File: config.mk
export PLATFORM = ihp-sg13g2
export DESIGN_NAME = float_normalize_flat
export DESIGN_NICKNAME = d
export VERILOG_FILES = /design/src/rtl/float_normalize_pkg.sv /design/src/rtl/float_normalize_if.sv /design/src/rtl/float_normalize.sv /design/src/flat_wrapper.sv
export SDC_FILE = /design/constraint.sdc
export NUM_CORES = 1
export LEC_CHECK = 0
export BUFFER_PORTS_ARGS = -buffer_cell sg13g2_buf_4
export CELL_PAD_IN_SITES_DETAIL_PLACEMENT = 0
export CELL_PAD_IN_SITES_GLOBAL_PLACEMENT = 1
export CORE_MARGIN = 20
export CORE_UTILIZATION = 43
export CTS_BUF_LIST = sg13g2_buf_4 sg13g2_buf_8
export DETAILED_ROUTE_END_ITERATION = 10
export PLACE_DENSITY = 0.88
export REMOVE_ABC_BUFFERS = 1
export SLEW_MARGIN = 25
export SYNTH_ARGS = -nofsm -noshare
export SYNTH_HDL_FRONTEND = slang
export SYNTH_SLANG_ARGS = --single-unit
File: constraint.sdc
create_clock -name Clock -period 1.6 [get_ports Clock]
set_input_delay 0.16 -clock Clock [delete_from_list [all_inputs] [get_ports Clock]]
set_output_delay 0.16 -clock Clock [all_outputs]
set_load 0.05 [all_outputs]
File: src/rtl/float_normalize_pkg.sv
// Types and default widths shared by the normalize and rounding stages.
package float_pkg;

    typedef enum logic [1:0] {
        IDLE   = 2'd0,
        ADJUST = 2'd1,
        DONE   = 2'd2
    } norm_state_t;

    localparam int FLOAT_MANT_W = 24;
    localparam int FLOAT_EXP_W  = 8;

endpackage

File: src/rtl/float_normalize_if.sv
// Operand/result handshake bundle; master drives operands and outReady, slave is the normalizer.
interface float_normalize_if
    import float_pkg::*;
#(
    parameter int n   = FLOAT_MANT_W,
    parameter int exp = FLOAT_EXP_W
);
    logic           inValid;
    logic           inReady;
    logic [n+2:0]   rawMant;
    logic [exp-1:0] rawExp;
    logic           rawSticky;
    logic [n-1:0]   normMant;
    logic [exp-1:0] normExp;
    logic           R;
    logic           S;
    logic           overflow;
    logic           outValid;
    logic           outReady;

    modport master (
        output inValid, rawMant, rawExp, rawSticky, outReady,
        input  inReady, normMant, normExp, R, S, overflow, outValid
    );

    modport slave (
        input  inValid, rawMant, rawExp, rawSticky, outReady,
        output inReady, normMant, normExp, R, S, overflow, outValid
    );
endinterface

File: src/rtl/float_normalize.sv
// Iterative mantissa normalizer: one shift per cycle until hidden bit set, zero, or denormal.
// Latency: 2 cycles normalized, 3 on carry, 2+k for k left shifts (accept edge counted as 1).
// Backpressure: result held in DONE until outReady; inReady only in IDLE.
module float_normalize
    import float_pkg::*;
#(
    parameter int n   = FLOAT_MANT_W,
    parameter int exp = FLOAT_EXP_W
) (
    input  logic              Clock,
    input  logic              Reset,
    float_normalize_if.slave  bus
);

    localparam logic [exp-1:0] EXP_MAX = '1;
    localparam logic [exp-1:0] EXP_ONE = {{(exp-1){1'b0}}, 1'b1};

    norm_state_t    state, state_nxt;
    logic [n+2:0]   work, work_nxt;
    logic [exp-1:0] expReg, exp_nxt;
    logic           stk, stk_nxt;
    logic           ovf, ovf_nxt;

    always_ff @(posedge Clock or posedge Reset) begin
        if (Reset) begin
            state  <= IDLE;
            work   <= '0;
            expReg <= '0;
            stk    <= 1'b0;
            ovf    <= 1'b0;
        end else begin
            state  <= state_nxt;
            work   <= work_nxt;
            expReg <= exp_nxt;
            stk    <= stk_nxt;
            ovf    <= ovf_nxt;
        end
    end

    always_comb begin
        state_nxt = state;
        work_nxt  = work;
        exp_nxt   = expReg;
        stk_nxt   = stk;
        ovf_nxt   = ovf;
        case (state)
            IDLE: begin
                if (bus.inValid) begin
                    work_nxt  = bus.rawMant;
                    exp_nxt   = bus.rawExp;
                    stk_nxt   = bus.rawSticky;
                    ovf_nxt   = 1'b0;
                    state_nxt = ADJUST;
                end
            end
            ADJUST: begin
                if (work[n+2]) begin
                    stk_nxt = stk | work[0];
                    // An exponent already at max also saturates rather than wrapping.
                    if (expReg >= EXP_MAX - EXP_ONE) begin
                        ovf_nxt   = 1'b1;
                        work_nxt  = '0;
                        exp_nxt   = EXP_MAX;
                        state_nxt = DONE;
                    end else begin
                        work_nxt = work >> 1;
                        exp_nxt  = expReg + EXP_ONE;
                    end
                end else if (work == '0) begin
                    exp_nxt   = '0;
                    state_nxt = DONE;
                end else if (work[n+1]) begin
                    state_nxt = DONE;
                end else if (expReg <= EXP_ONE) begin
                    exp_nxt   = '0;
                    state_nxt = DONE;
                end else begin
                    work_nxt = work << 1;
                    exp_nxt  = expReg - EXP_ONE;
                end
            end
            DONE: begin
                if (bus.outReady) begin
                    state_nxt = IDLE;
                end
            end
            default: state_nxt = IDLE;
        endcase
    end

    assign bus.inReady  = (state == IDLE);
    assign bus.outValid = (state == DONE);
    assign bus.normMant = work[n+1:2];
    assign bus.normExp  = expReg;
    assign bus.R        = work[1];
    assign bus.S        = work[0] | stk;
    assign bus.overflow = ovf;

endmodule

File: src/flat_wrapper.sv
// flat-port wrapper written by rule: the top's interface ports become plain ports
module float_normalize_flat import float_pkg::*;
#(
    parameter int n   = FLOAT_MANT_W,
    parameter int exp = FLOAT_EXP_W
)
  (Clock, Reset, bus_inValid, bus_rawMant, bus_rawExp, bus_rawSticky, bus_outReady, bus_inReady, bus_normMant, bus_normExp, bus_R, bus_S, bus_overflow, bus_outValid);
  float_normalize_if #(.n(n), .exp(exp)) bus_i ();
  input  logic Clock;
  input  logic Reset;
  input wire logic [$bits(bus_i.inValid)-1:0] bus_inValid;
  input wire logic [$bits(bus_i.rawMant)-1:0] bus_rawMant;
  input wire logic [$bits(bus_i.rawExp)-1:0] bus_rawExp;
  input wire logic [$bits(bus_i.rawSticky)-1:0] bus_rawSticky;
  input wire logic [$bits(bus_i.outReady)-1:0] bus_outReady;
  output wire logic [$bits(bus_i.inReady)-1:0] bus_inReady;
  output wire logic [$bits(bus_i.normMant)-1:0] bus_normMant;
  output wire logic [$bits(bus_i.normExp)-1:0] bus_normExp;
  output wire logic [$bits(bus_i.R)-1:0] bus_R;
  output wire logic [$bits(bus_i.S)-1:0] bus_S;
  output wire logic [$bits(bus_i.overflow)-1:0] bus_overflow;
  output wire logic [$bits(bus_i.outValid)-1:0] bus_outValid;
  assign bus_i.inValid = bus_inValid;
  assign bus_i.rawMant = bus_rawMant;
  assign bus_i.rawExp = bus_rawExp;
  assign bus_i.rawSticky = bus_rawSticky;
  assign bus_i.outReady = bus_outReady;
  assign bus_inReady = bus_i.inReady;
  assign bus_normMant = bus_i.normMant;
  assign bus_normExp = bus_i.normExp;
  assign bus_R = bus_i.R;
  assign bus_S = bus_i.S;
  assign bus_overflow = bus_i.overflow;
  assign bus_outValid = bus_i.outValid;
  float_normalize #(.n(n), .exp(exp)) u_core (.Clock(Clock), .Reset(Reset), .bus(bus_i));
endmodule
Word-level counts from Yosys, hierarchy flattened
Index checks and enable logic that the tools add are counted.
{"block": "classes", "addsub": 2, "order_cmp": 2, "n_eq_ne": 12, "mux": 29, "n_bitwise": 1, "n_reduce_logical": 10}
{"op": "$mux 27", "count": 4}
{"op": "$pmux 27 s2", "count": 1}
{"op": "$mux 26", "count": 2}
{"op": "$mux 8", "count": 6}
{"op": "$logic_not 27->1", "count": 1}
{"op": "$pmux 8 s2", "count": 1}
{"op": "$mux 2", "count": 7}
{"op": "$ne 3x2->1 const B", "count": 3}
{"op": "$reduce_and 3->1", "count": 3}
{"op": "$add 8x1->8 const B", "count": 1}
{"op": "$ge 8x8->1 const B", "count": 1}
{"op": "$le 8x1->1 const B", "count": 1}
{"op": "$reduce_and 4->1", "count": 2}
{"op": "$sub 8x1->8 const B", "count": 1}
{"op": "$pmux 2 s3", "count": 1}
{"op": "$mux 1", "count": 5}
{"op": "$ne 5x1->1 const B", "count": 1}
{"op": "$reduce_and 5->1", "count": 1}
{"op": "$ne 2x1->1 const B", "count": 2}
{"op": "$ne 2x2->1 const B", "count": 2}
{"op": "$ne 4x3->1 const B", "count": 1}
{"op": "$pmux 1 s2", "count": 2}
{"op": "$ne 3x3->1 const B", "count": 1}
{"op": "$eq 2x1->1 const B", "count": 1}
{"op": "5 further kinds", "count": 5}
{"block": "word_totals", "regBits": 39, "in_bits": 40, "output_inout_bits": 37, "elab_cells": 63}

Depth between registers and ports, before layout
Gate-level depths: netlist of the first run.
{"block": "depth", "ltp_word": 6, "mapped_depth": 8, "ltp_nobuf": 5}

Least setup slack after synthesis of the first run
OpenSTA, ideal clock, no wires.
{"block": "synth_path", "path_type": "reg-to-reg", "start": "reg u_core.expReg[4] (netlist: u_core.bus.normExp[4])", "end": "reg u_core.work[20]", "setup_ns": 0.134, "t_arrival_ns": 1.233, "required_ns": 1.466, "path_slack_ns": 0.233, "stages_incl_launch_ff": 9, "synth_period_minus_slack_ns": 1.367, "path_cell_list": "dfrbpq_1 buf_4 and4_1 a21o_1 buf_4 buf_4 o21ai_1 a221oi_1 a221oi_1"}
{"block": "synth_via", "elab_chain_cells": 4, "elab_cells_between_ends": 7, "classes_between": "order compare (2); eq/ne (1); mux (3); reduce/logical (1)"}
{"item": "from (decl)", "line_no": "float_normalize.sv:20", "source": "logic [exp-1:0] expReg, exp_nxt;"}
{"item": "from (signal assigned)", "line_no": "float_normalize.sv:34", "source": "expReg <= exp_nxt;"}
{"item": "$ge 8x8->1", "line_no": "float_normalize.sv:60", "source": "if (expReg >= EXP_MAX - EXP_ONE) begin"}
{"item": "$mux 26", "line_no": "float_normalize.sv:60"}
{"item": "$mux 27", "line_no": "float_normalize.sv:57", "source": "if (work[n+2]) begin"}
{"item": "$pmux 27 s2", "line_no": "float_normalize.sv:46", "source": "case (state)"}
{"item": "to (signal assigned)", "line_no": "float_normalize.sv:33", "source": "work <= work_nxt;"}
{"item": "to (decl)", "line_no": "float_normalize.sv:19", "source": "logic [n+2:0] work, work_nxt;"}
Parallel ways exist; a longest one is shown, timed or not.
A chain may end at the register's enable or synchronous reset.

Worst setup path in the final report of the first run
{"block": "layout_path", "start": "reg u_core.work[10]", "end": "reg u_core.work[13]"}
{"block": "layout_via", "elab_chain_cells": 3}
{"item": "$logic_not 27->1", "line_no": "float_normalize.sv:69", "source": "end else if (work == '0) begin"}
{"item": "$ne 3x2->1 (no line)"}
{"item": "$reduce_and 5->1 (no line)"}
No other way between the ends.

==> summary.txt, run 1 <==
CTS
  • CTS H-Tree Depth: 3
  • Post-cts repair resize count: 0
  • Clock Latency Late Sink: 230 ps
  • Root buf cell: buf_4
  • Post-CTS Setup Repair Bufs: 0
  • Clock-pin slew on the worst setup and hold paths: 40 ps
  • Cts hold-fix bufs: 0
  • CTS tree: done
  • CTS buffer count: 9
  • Clk sinks: 39
  • Clk buf depth: 2

Critical path
  • Worst setup endpoint: u_core.work[13]$_DFFE_PP0P_
  • FF-to-FF setup slack: ~170 ps
  • Critical path data required time: 1690 ps
  • Slowest stage cell on the critical path: dfrbpq_1
  • Worst Setup SP: u_core.work[10]$_DFFE_PP0P_
  • Crit-path max FO: 8
  • FF-to-FF Start: u_core.work[10]$_DFFE_PP0P_
  • Worst reg2reg path depth: 7
  • CP bufs+invs: 2
  • Delay-heaviest family, CP: simple AND/OR/NAND/NOR gates
  • CP startpoint kind: register
  • R2R Path End: u_core.work[13]$_DFFE_PP0P_
  • Crit. End Element: register
  • CP most frequent cell: buf_1
  • CP Cell Sequence: nor4_1, and2_1, nand4_1, buf_1, nand2_1, buf_1, a221oi_1
  • Stages on the worst setup path: 7
  • Crit Path Category: register to register
  • WP data arrival: between 1500 and 2000 ps
  • CP max stage delay: 230 ps

Routing
  • Drt total wl: 13,100 µm
  • # DRC: 0
  • TritonRoute pass-1 iters: 4
  • Metal2 WL: 6670 µm
  • Routed wl Metal3: 5890 µm
  • Metal4 wire length: 461 µm
  • Vias: 3,042
  • Vias/cell: 6.61
  • Routed wire length per instance: around 28 µm
  • DRT antenna net count: 0
  • Starting DRT DRC Count: 200

Global route
  • Vias in the first global route: 3,060
  • Antenna violations before repair: 0
  • Gr usage total: 8.06%
  • First-pass GRT wire length: between 20,000 and 25,000 µm
  • Largest net degree at the start of global routing: 9
  • Grt total ovfl: 0

Floorplan
  • Die area: 0.0224 mm²
  • Core Box Area: 0.0116 mm²
  • Io pins: 77
  • Die height: 150 µm
  • Num tapcells: 0
  • Num rows: 28
  • Initial core utilization: 44.6%
  • Die extent in x: 150 µm

Logic synthesis
  • Synthesized area per cell: 13.8 µm²
  • YS warnings: 1
  • Yosys cell types: 31
  • Mapped Area: 0.00517 mm²
  • Post-synthesis sequential area ratio: a little under two fifths
  • Main synth FF type: dfrbpq_1
  • Syn Inst Count: 376
  • FF+latch count, synth: 39

Power and ir drop
  • Leak Pwr: 365 nW
  • VDD IR-drop max: 0.0297 V
  • Total power: 0.00613 W
  • Pwr dens: between 900 and 1000 mW/mm²

Place
  • Port bufs: 76
  • Hpwl dp: 10,300 µm
  • Post-place setup slack: between 100 and 150 ps
  • Placer Congestion: about 0.53

STA
  • Worst hold slack: between 100 and 150 ps
  • Pins over their fanout limit: 0
  • Final setup violation count: 0
  • Setup Skew: 4.60 ps
  • Minimum clock period: 1430 ps
  • Max Clk Rate: 0.698 GHz
  • Max-slew violation count: 0
  • Final Worst Setup Slack: around 170 ps
  • Rel. slew slack: 89.5%
  • Worst-Margin Slew: 264 ps
  • Unrepaired setup endpoints after global routing: false
  • Tcrit/Tclk final: 89.6%
  • Final hold vios: 0

Outcome
  • Status: finished clean

Cells and area
  • Share of layout cells above drive strength 1: 21.5%
  • # diodes: 0
  • Fin nets: 501
  • Area Growth Syn to Fin: 23.5%
  • Fillers: 666

Hold path
  • Min-Delay Path Class: input port to register

Flow run
  • Max-cap violations: 0
-- cells by family after synthesis --
logic type	Yosys count	synth area share [%]
compound gates	120	27.4
xor+xnor	9	2.53
buf+inv	90	13.2
flops	39	36.9
simple gates	118	19.9
-- Yosys cell counts (4+ instances only) --
cell type	number	share of area, %
nor2_1	57	8.0
nor3_1	4	0.70
nand3_1	7	1.2
dfrbpq_1	39	37
a221oi_1	54	15
a21o_1	7	1.7
xor2_1	4	1.1
inv_1	35	3.7
buf_4	9	2.5
xnor2_1	5	1.4
nor4_1	7	1.5
nand2_1	15	2.1
nand4_1	6	1.3
a21oi_1	13	2.3
and3_1	4	0.98
a22oi_1	6	1.3
buf_2	6	1.1
buf_1	39	5.5
o21ai_1	40	7.0
-- placed cells by master, fill, tap and decap left out, types with 6 or more instances in the layout --
master and count:
inv_1 36, nor4_1 7, a21o_1 7, buf_1 43
a22oi_1 6, a221oi_1 54, dfrbpq_1 39, nand2_1 15
o21ai_1 40, nand3_1 7, buf_4 86, a21oi_1 13
nand4_1 6, nor2_1 57
-- sequential cells by signal, indices dropped and copies added, names as in the netlist --
signal and flops:
u_core.bus.normExp 8, u_core.work 27, u_core.stk 1, u_core.state 2, u_core.bus.overflow 1
-- how the worst min path moves through the flow --
| stage | cells past startpoint | startpoint | endpoint |
|---|---|---|---|
| floorplan | 2 | u_core.stk$_DFFE_PP0P_ | u_core.stk$_DFFE_PP0P_ |
| global placement | 2 | u_core.bus.overflow$_DFFE_PP0P_ | u_core.bus.overflow$_DFFE_PP0P_ |
| detailed placement | 2 | u_core.stk$_DFFE_PP0P_ | u_core.stk$_DFFE_PP0P_ |
| CTS | 3 | bus_rawExp[7] | u_core.bus.normExp[7]$_DFFE_PP0P_ |
| global route | 3 | bus_rawExp[7] | u_core.bus.normExp[7]$_DFFE_PP0P_ |
| finish | 3 | bus_outReady | u_core.state[1]$_DFFE_PP0P_ |
-- per-stage QoR --
step	util (%)	instance area, µm²	instances	TNS, ps
2_1_floorplan	-	4680	321	-11160
3_5_place_dp	53.9	6250	450	0
5_1_grt	55.1	6380	460	0
6_report	55.1	6380	460	0
4_1_cts	55.1	6380	460	0
3_3_place_gp	53.9	6250	450	0
-- power breakdown --
part	internal [W]	switching [W]	total [W]
logic	0.00124	0.00200	0.00325
clock network	0.000208	0.000227	0.000435
registers	0.00199	0.000457	0.00245
total	0.00344	0.00269	0.00613
-- worst reg2reg max path: cells and delay by family, from the launching register on --
kind                   cells  stage delay, ps
AO/OA/AOI/OAI              1             120
flip-flops                 1             230
buffers and inverters      2             340
AND/OR/NAND/NOR            4             600
-- metal layers --
metal	part of all wire, %	GRT usage [%]
Metal3	45	12.7
Metal4	3.5	0
Metal5	0.25	0
Metal2	51	20.5
-- cell type report --
| type | instances | area, µm² | area share, % |
|---|---|---|---|
| multi-input combinational | 247 | 2580 | 40.4 |
| timing repair buffer | 129 | 1570 | 24.6 |
| inverter | 35 | 191 | 2.98 |
| clock buffer | 9 | 131 | 2.05 |
| sequential | 39 | 1910 | 29.9 |
| clock inverter | 1 | 5.44 | 0.0853 |
(Power assumes the default switching activity.)
==> inputs of run 2 (changes only) <==
PLACE_DENSITY = 0.93   (was 0.88)
==> summary.txt, run 2 (synthesized netlist as in run 1, its figures left out) <==
Critical path
  • CP most frequent cell: buf_1
  • Delay-heaviest family, CP: buffers and inverters
  • Slowest stage cell on the critical path: dfrbpq_1
  • CP max stage delay: 260 ps (+30 ps)
  • CP bufs+invs: 3 (+1)
  • Crit. End Element: register
  • CP Cell Sequence: buf_1, inv_1, nand3_1, a21o_1, buf_1, a221oi_1
  • Crit-path max FO: 8 (unchanged)
  • WP data arrival: 1520 ps (about the same)
  • Critical path data required time: 1680 ps (about the same)
  • CP startpoint kind: register
  • Crit Path Category: register to register

STA
  • Setup TNS: 0 ps (unchanged)
  • Max Clk Rate: 0.694 GHz (-0.59%)
  • Final Worst Setup Slack: 159 ps (-8.56 ps)
  • Worst-Margin Slew: 231 ps (-33.1 ps)
  • Tcrit/Tclk final: 90.1% (+0.53 points)
  • Pins over their fanout limit: 0 (unchanged)
  • Unrepaired setup endpoints after global routing: false
  • Minimum clock period: 1440 ps (+8.56 ps)
  • Rel. slew slack: 90.8% (+1.3 points)
  • Final setup violation count: 0 (unchanged)
  • Final hold vios: 0 (unchanged)
  • Setup Skew: 5.47 ps (+0.873 ps)
  • Max-slew violation count: 0 (unchanged)

Power and ir drop
  • Int Power: 0.00338 W (-1.7%)
  • Comb power frac: 52.3% (-0.7 points)
  • Reg power frac: 40.4% (+0.5 points)
  • Pwr dens: 957 mW/mm² (-0.20%)
  • NetSw: 0.00269 W (+0.21%)
  • VDD IR-drop max: 0.00863 V (-71%)
  • Leak Pwr: 366 nW (+0.30%)
  • Sw frac: 44.3% (+0.47 points)
  • Clock power frac: 7.3% (+0.2 points)

Routing
  • Vias: 3,165 (+4.0%)
  • Drt total wl: 13,100 µm (+0.46%)
  • Starting DRT DRC Count: 285 (+43%)
  • TritonRoute pass-1 iters: 4 (unchanged)
  • Vias/cell: 6.84 (+3.4%)
  • Routed wire length per instance: 28.3 µm (-0.19%)
  • DRT antenna net count: 0 (unchanged)
  • # DRC: 0 (unchanged)

Place
  • # placed instances: 451 (+0.22%)
  • Port bufs: 76 (unchanged)
  • Hpwl dp: 10,300 µm (-0.23%)
  • Post-place setup slack: 90.2 ps (-58.3 ps)
  • Placer Congestion: 0.542 (+1.8%)

Global route
  • Gr usage total: 8.04% (-0.018 points)
  • First-pass GRT wire length: 20,600 µm (+1.5%)
  • Largest net degree at the start of global routing: 9 (unchanged)
  • Grt total ovfl: 0 (unchanged)
  • Vias in the first global route: 3,098 (+1.2%)
  • Antenna violations before repair: 0 (unchanged)

Floorplan
  • Die extent in x: 150 µm (unchanged)
  • Io pins: 77 (unchanged)
  • Die height: 150 µm (unchanged)
  • Num rows: 28 (unchanged)
  • Core Box Area: 0.0116 mm² (unchanged)
  • Die area: 0.0224 mm² (unchanged)
  • Num tapcells: 0 (unchanged)
  • Initial core utilization: 44.6% (unchanged)

Cells and area
  • Finished Layout Cells: 463 (+0.65%)
  • Commonest cells after routing, fill and taps aside: buf_4 (85), nor2_1 (57), a221oi_1 (54), buf_1 (46), o21ai_1 (40)
  • Final core occ: 54.8% (-0.36 points)
  • Largest reg by FF count: u_core.work
  • Share of layout cells above drive strength 1: 21.4% (-0.14 points)
  • Number of flip-flops in the largest register: 27 (unchanged)
  • # diodes: 0 (unchanged)
  • Fin nets: 504 (+0.60%)
  • Fillers: 656 (-1.5%)
  • Commonest non-fill, non-tap cell in the layout: buf_4
  • Area Growth Syn to Fin: 22.7%

CTS
  • Clock Latency Late Sink: 230 ps (about the same)
  • Clk sinks: 39 (unchanged)
  • CTS tree: done
  • CTS H-Tree Depth: 3 (unchanged)
  • Clk buf depth: 2 (unchanged)
  • Root buf cell: buf_4
  • Clock-pin slew on the worst setup and hold paths: 50 ps (about the same)
  • CTS buffer count: 9 (unchanged)
  • Cts hold-fix bufs: 0 (unchanged)

Hold path
  • Min-Delay Path Class: input port to register

Outcome
  • Status: finished clean

Flow run
  • Max-cap violations: 0 (unchanged)
run 2: power by group through the flow:
stage / clock, W / sequential, W / combinational, W
3_3_place_gp: 0 / 0.00244 / 0.00312
6_report: 0.000443 / 0.00245 / 0.00318
4_1_cts: 0.000448 / 0.00245 / 0.00318
5_1_grt: 0.000486 / 0.00250 / 0.00346
3_5_place_dp: 0 / 0.00247 / 0.00316
2_1_floorplan: 0 / 0.00303 / 0.00133
run 2: metrics by stage:
stage	instance area (µm²)	hold WS [ps]	total power (W)
2_1_floorplan	4680	270	0.00436
3_3_place_gp	6190	280	0.00556
3_5_place_dp	6190	284	0.00563
4_1_cts	6330	124	0.00608
5_1_grt	6340	117	0.00645
6_report	6340	132	0.00607
run 2: cell type report:
class	instances	area [µm²]	share of cell area [%]
clock buffer	9	131	2.06
clock inverter	1	5.44	0.0858
inverter	35	191	3.00
multi-input combinational	247	2580	40.6
sequential	39	1910	30.1
timing repair buffer	132	1530	24.1
run 2: timing repair:
item | in CTS | in global routing
resized for setup | 0 | 0
endpoints found under the setup margin | 0 | 14
setup buffers | 0 | 2
run 2: final timing paths:
| kind | startpoint | end | slack, ps | cells past startpoint |
|---|---|---|---|---|
| worst max-delay path | u_core.work[26]$_DFFE_PP0P_ | u_core.work[10]$_DFFE_PP0P_ | 160 | 6 |
| worst min-delay path | bus_rawExp[7] | u_core.bus.normExp[7]$_DFFE_PP0P_ | 130 | 3 |
| worst max register to register | u_core.work[26]$_DFFE_PP0P_ | u_core.work[10]$_DFFE_PP0P_ | 160 | 6 |
| worst min register to register | u_core.bus.overflow$_DFFE_PP0P_ | u_core.bus.overflow$_DFFE_PP0P_ | 300 | 2 |
| max in group asynchronous | Reset | u_core.work[3]$_DFFE_PP0P_ | 930 | 4 |
| min in group asynchronous | Reset | u_core.work[19]$_DFFE_PP0P_ | 180 | 2 |
run 2: tightest hold or removal path: cells and delay by family:
| kind | cells | cell delay [ps] |
|---|---|---|
| buf+inv | 1 | 60 |
| simple gates | 1 | 60 |
| compound gates | 1 | 40 |
run 2: layer usage:
layer	vias to the layer above	wire length (µm)	share of wire (%)	GRT usage, %
Metal1	1551	-	-	-
Metal2	1463	6690	51	21.2
Metal3	148	5640	43	11.9
Metal4	3	768	5.9	0.272
Metal5	-	21	0.16	0
==> inputs of run 3 (changes only) <==
PLACE_DENSITY = default   (was 0.93)
PLACE_DENSITY_LB_ADDON = 0.1   (was default)
==> summary.txt, run 3 (synthesized netlist as in run 1, its figures left out) <==
Outcome
  • Status: finished clean

Cells and area
  • Number of flip-flops in the largest register: 27 (unchanged)
  • Share of layout cells above drive strength 1: 21.6% (+0.25 points)
  • Commonest cells after routing, fill and taps aside: buf_4 (86), nor2_1 (57), a221oi_1 (54), buf_1 (49), o21ai_1 (40)
  • # diodes: 0 (unchanged)
  • Fin nets: 508 (+0.79%)
  • Largest reg by FF count: u_core.work
  • Commonest non-fill, non-tap cell in the layout: buf_4
  • Area Growth Syn to Fin: 24.2%
  • Finished Layout Cells: 467 (+0.86%)

Routing
  • Vias/cell: 6.35 (-7.1%)
  • # DRC: 0 (unchanged)
  • Vias: 2,966 (-6.3%)
  • DRT antenna net count: 0 (unchanged)
  • Routed wire length per instance: 28.1 µm (-0.90%)
  • TritonRoute pass-1 iters: 4 (unchanged)
  • Metal4 wire length: 242 µm (-68%)
  • Starting DRT DRC Count: 229 (-20%)
  • Routed wl Metal3: 6160 µm (+9.3%)
  • Metal2 WL: 6700 µm (+0.24%)
  • Max layer used: Metal4
  • Drt total wl: 13,100 µm (about the same)

CTS
  • CTS tree: done
  • Post-CTS Setup Repair Bufs: 0 (unchanged)
  • Clock-pin slew on the worst setup and hold paths: 40 ps (about the same)
  • CTS buffer count: 9 (unchanged)
  • Clk buf depth: 2 (unchanged)
  • Clk sinks: 39 (unchanged)
  • Root buf cell: buf_4
  • CTS H-Tree Depth: 3 (unchanged)
  • Clock Latency Late Sink: 230 ps (about the same)

Floorplan
  • Die area: 0.0224 mm² (unchanged)
  • Core Box Area: 0.0116 mm² (unchanged)
  • Initial core utilization: 44.6% (unchanged)
  • Die extent in x: 150 µm (unchanged)
  • Num tapcells: 0 (unchanged)
  • Die height: 150 µm (unchanged)
  • Io pins: 77 (unchanged)
  • Num rows: 28 (unchanged)

Critical path
  • Crit-path max FO: 6 (-2)
  • Worst setup endpoint: u_core.state[1]$_DFFE_PP0P_
  • CP most frequent cell: buf_1
  • R2R Path End: u_core.state[1]$_DFFE_PP0P_
  • Worst Setup SP: u_core.work[2]$_DFFE_PP0P_
  • Worst reg2reg path depth: 7 (+1)
  • WP data arrival: 1550 ps (+30 ps)
  • CP max stage delay: 240 ps (-20 ps)
  • CP bufs+invs: 2 (-1)
  • Crit Path Category: register to register
  • Crit. End Element: register
  • Stages on the worst setup path: 7 (+1)
  • FF-to-FF Start: u_core.work[2]$_DFFE_PP0P_
  • CP startpoint kind: register
  • Slowest stage cell on the critical path: dfrbpq_1
  • CP Cell Sequence: nor4_1, and3_1, nand4_1, buf_1, buf_1, a21oi_1, a21o_1
  • Critical path data required time: 1710 ps (+30 ps)
  • FF-to-FF setup slack: 160 ps (about the same)
  • Delay-heaviest family, CP: simple AND/OR/NAND/NOR gates

Power and ir drop
  • Leak Pwr: 354 nW (-3.2%)
  • Total power: 0.00610 W (+0.45%)
  • VDD IR-drop max: 0.0100 V (+16%)
  • Pwr dens: 950 mW/mm² (-0.83%)

STA
  • Pins over their fanout limit: 0 (unchanged)
  • Worst hold slack: 119 ps (-13.0 ps)
  • Final hold vios: 0 (unchanged)
  • Max-slew violation count: 0 (unchanged)
  • Max Clk Rate: 0.694 GHz (about the same)
  • Worst-Margin Slew: 283 ps (+52.1 ps)
  • Tcrit/Tclk final: 90.0% (about the same)
  • Rel. slew slack: 88.7% (-2.1 points)
  • Final setup violation count: 0 (unchanged)
  • Minimum clock period: 1440 ps (-1.27 ps)
  • Setup Skew: 6.93 ps (+1.45 ps)
  • Unrepaired setup endpoints after global routing: false

Flow run
  • Max-cap violations: 0 (unchanged)

Global route
  • First-pass GRT wire length: 21,100 µm (+2.6%)
  • Vias in the first global route: 3,161 (+2.0%)
  • Largest net degree at the start of global routing: 9 (unchanged)
  • Antenna violations before repair: 0 (unchanged)
  • Gr usage total: 8.39% (+0.35 points)
  • Grt total ovfl: 0 (unchanged)

Place
  • # placed instances: 457 (+1.3%)
  • Hpwl dp: 10,500 µm (+1.6%)
  • Port bufs: 76 (unchanged)
  • Placer Congestion: 0.523 (-3.3%)

Hold path
  • Min-Delay Path Class: input port to register
==> run 3: timing repair <==
item / CTS / global route
resized for setup: 0 / 2
hold buffers: 0 / 0
setup endpoints to repair: 0 / 6
==> run 3: worst min-delay path by stage <==
stage / start / end / slack (ps) / depth (start not counted)
after floorplan: u_core.stk$_DFFE_PP0P_ / u_core.stk$_DFFE_PP0P_ / 270 / 2
after global routing: bus_rawExp[7] / u_core.bus.normExp[7]$_DFFE_PP0P_ / 100 / 3
after CTS: bus_rawExp[7] / u_core.bus.normExp[7]$_DFFE_PP0P_ / 110 / 3
after global placement: u_core.bus.overflow$_DFFE_PP0P_ / u_core.bus.overflow$_DFFE_PP0P_ / 280 / 2
final: bus_rawExp[7] / u_core.bus.normExp[7]$_DFFE_PP0P_ / 120 / 3
after detailed placement: u_core.bus.overflow$_DFFE_PP0P_ / u_core.bus.overflow$_DFFE_PP0P_ / 290 / 2
==> run 3: area by class of cell <==
class / instances / area (µm²)
inverters: 35 / 191
flip-flops and latches: 39 / 1910
clock buffers: 9 / 131
fillers: 688 / 5160
multi-input cells: 247 / 2580
repair buffers: 136 / 1610
clock inverters: 1 / 5.44
==> run 3: stage by stage <==
| stage | cell area [µm²] | setup TNS, ps | util, % | setup slack [ps] |
|---|---|---|---|---|
| after CTS | 6420 | 0 | 55.4 | 93.8 |
| after global routing | 6420 | 0 | 55.5 | 9.19 |
| after global placement | 6290 | 0 | 54.3 | 183 |
| after floorplan | 4680 | -11160 | - | -418 |
| final | 6420 | 0 | 55.5 | 160 |
| after detailed placement | 6290 | 0 | 54.3 | 109 |
==> run 3: power by group <==
part / internal (W) / switching, W / total [W]
Sequential: 0.00199 / 0.000432 / 0.00242
Clock: 0.000208 / 0.000227 / 0.000436
Combinational: 0.00123 / 0.00201 / 0.00325
Total: 0.00343 / 0.00267 / 0.00610
==> run 3: routing by layer <==
metal | up-vias | global-route usage [%]
Metal4 | 0 | 0
Metal1 | 1556 | -
Metal5 | - | 0
Metal2 | 1365 | 20.7
Metal3 | 45 | 13.7
==> run 3: worst min-delay path, stage by stage <==
cell      delay (ps)
buf_4             60
nor2_1            60
a221oi_1          40
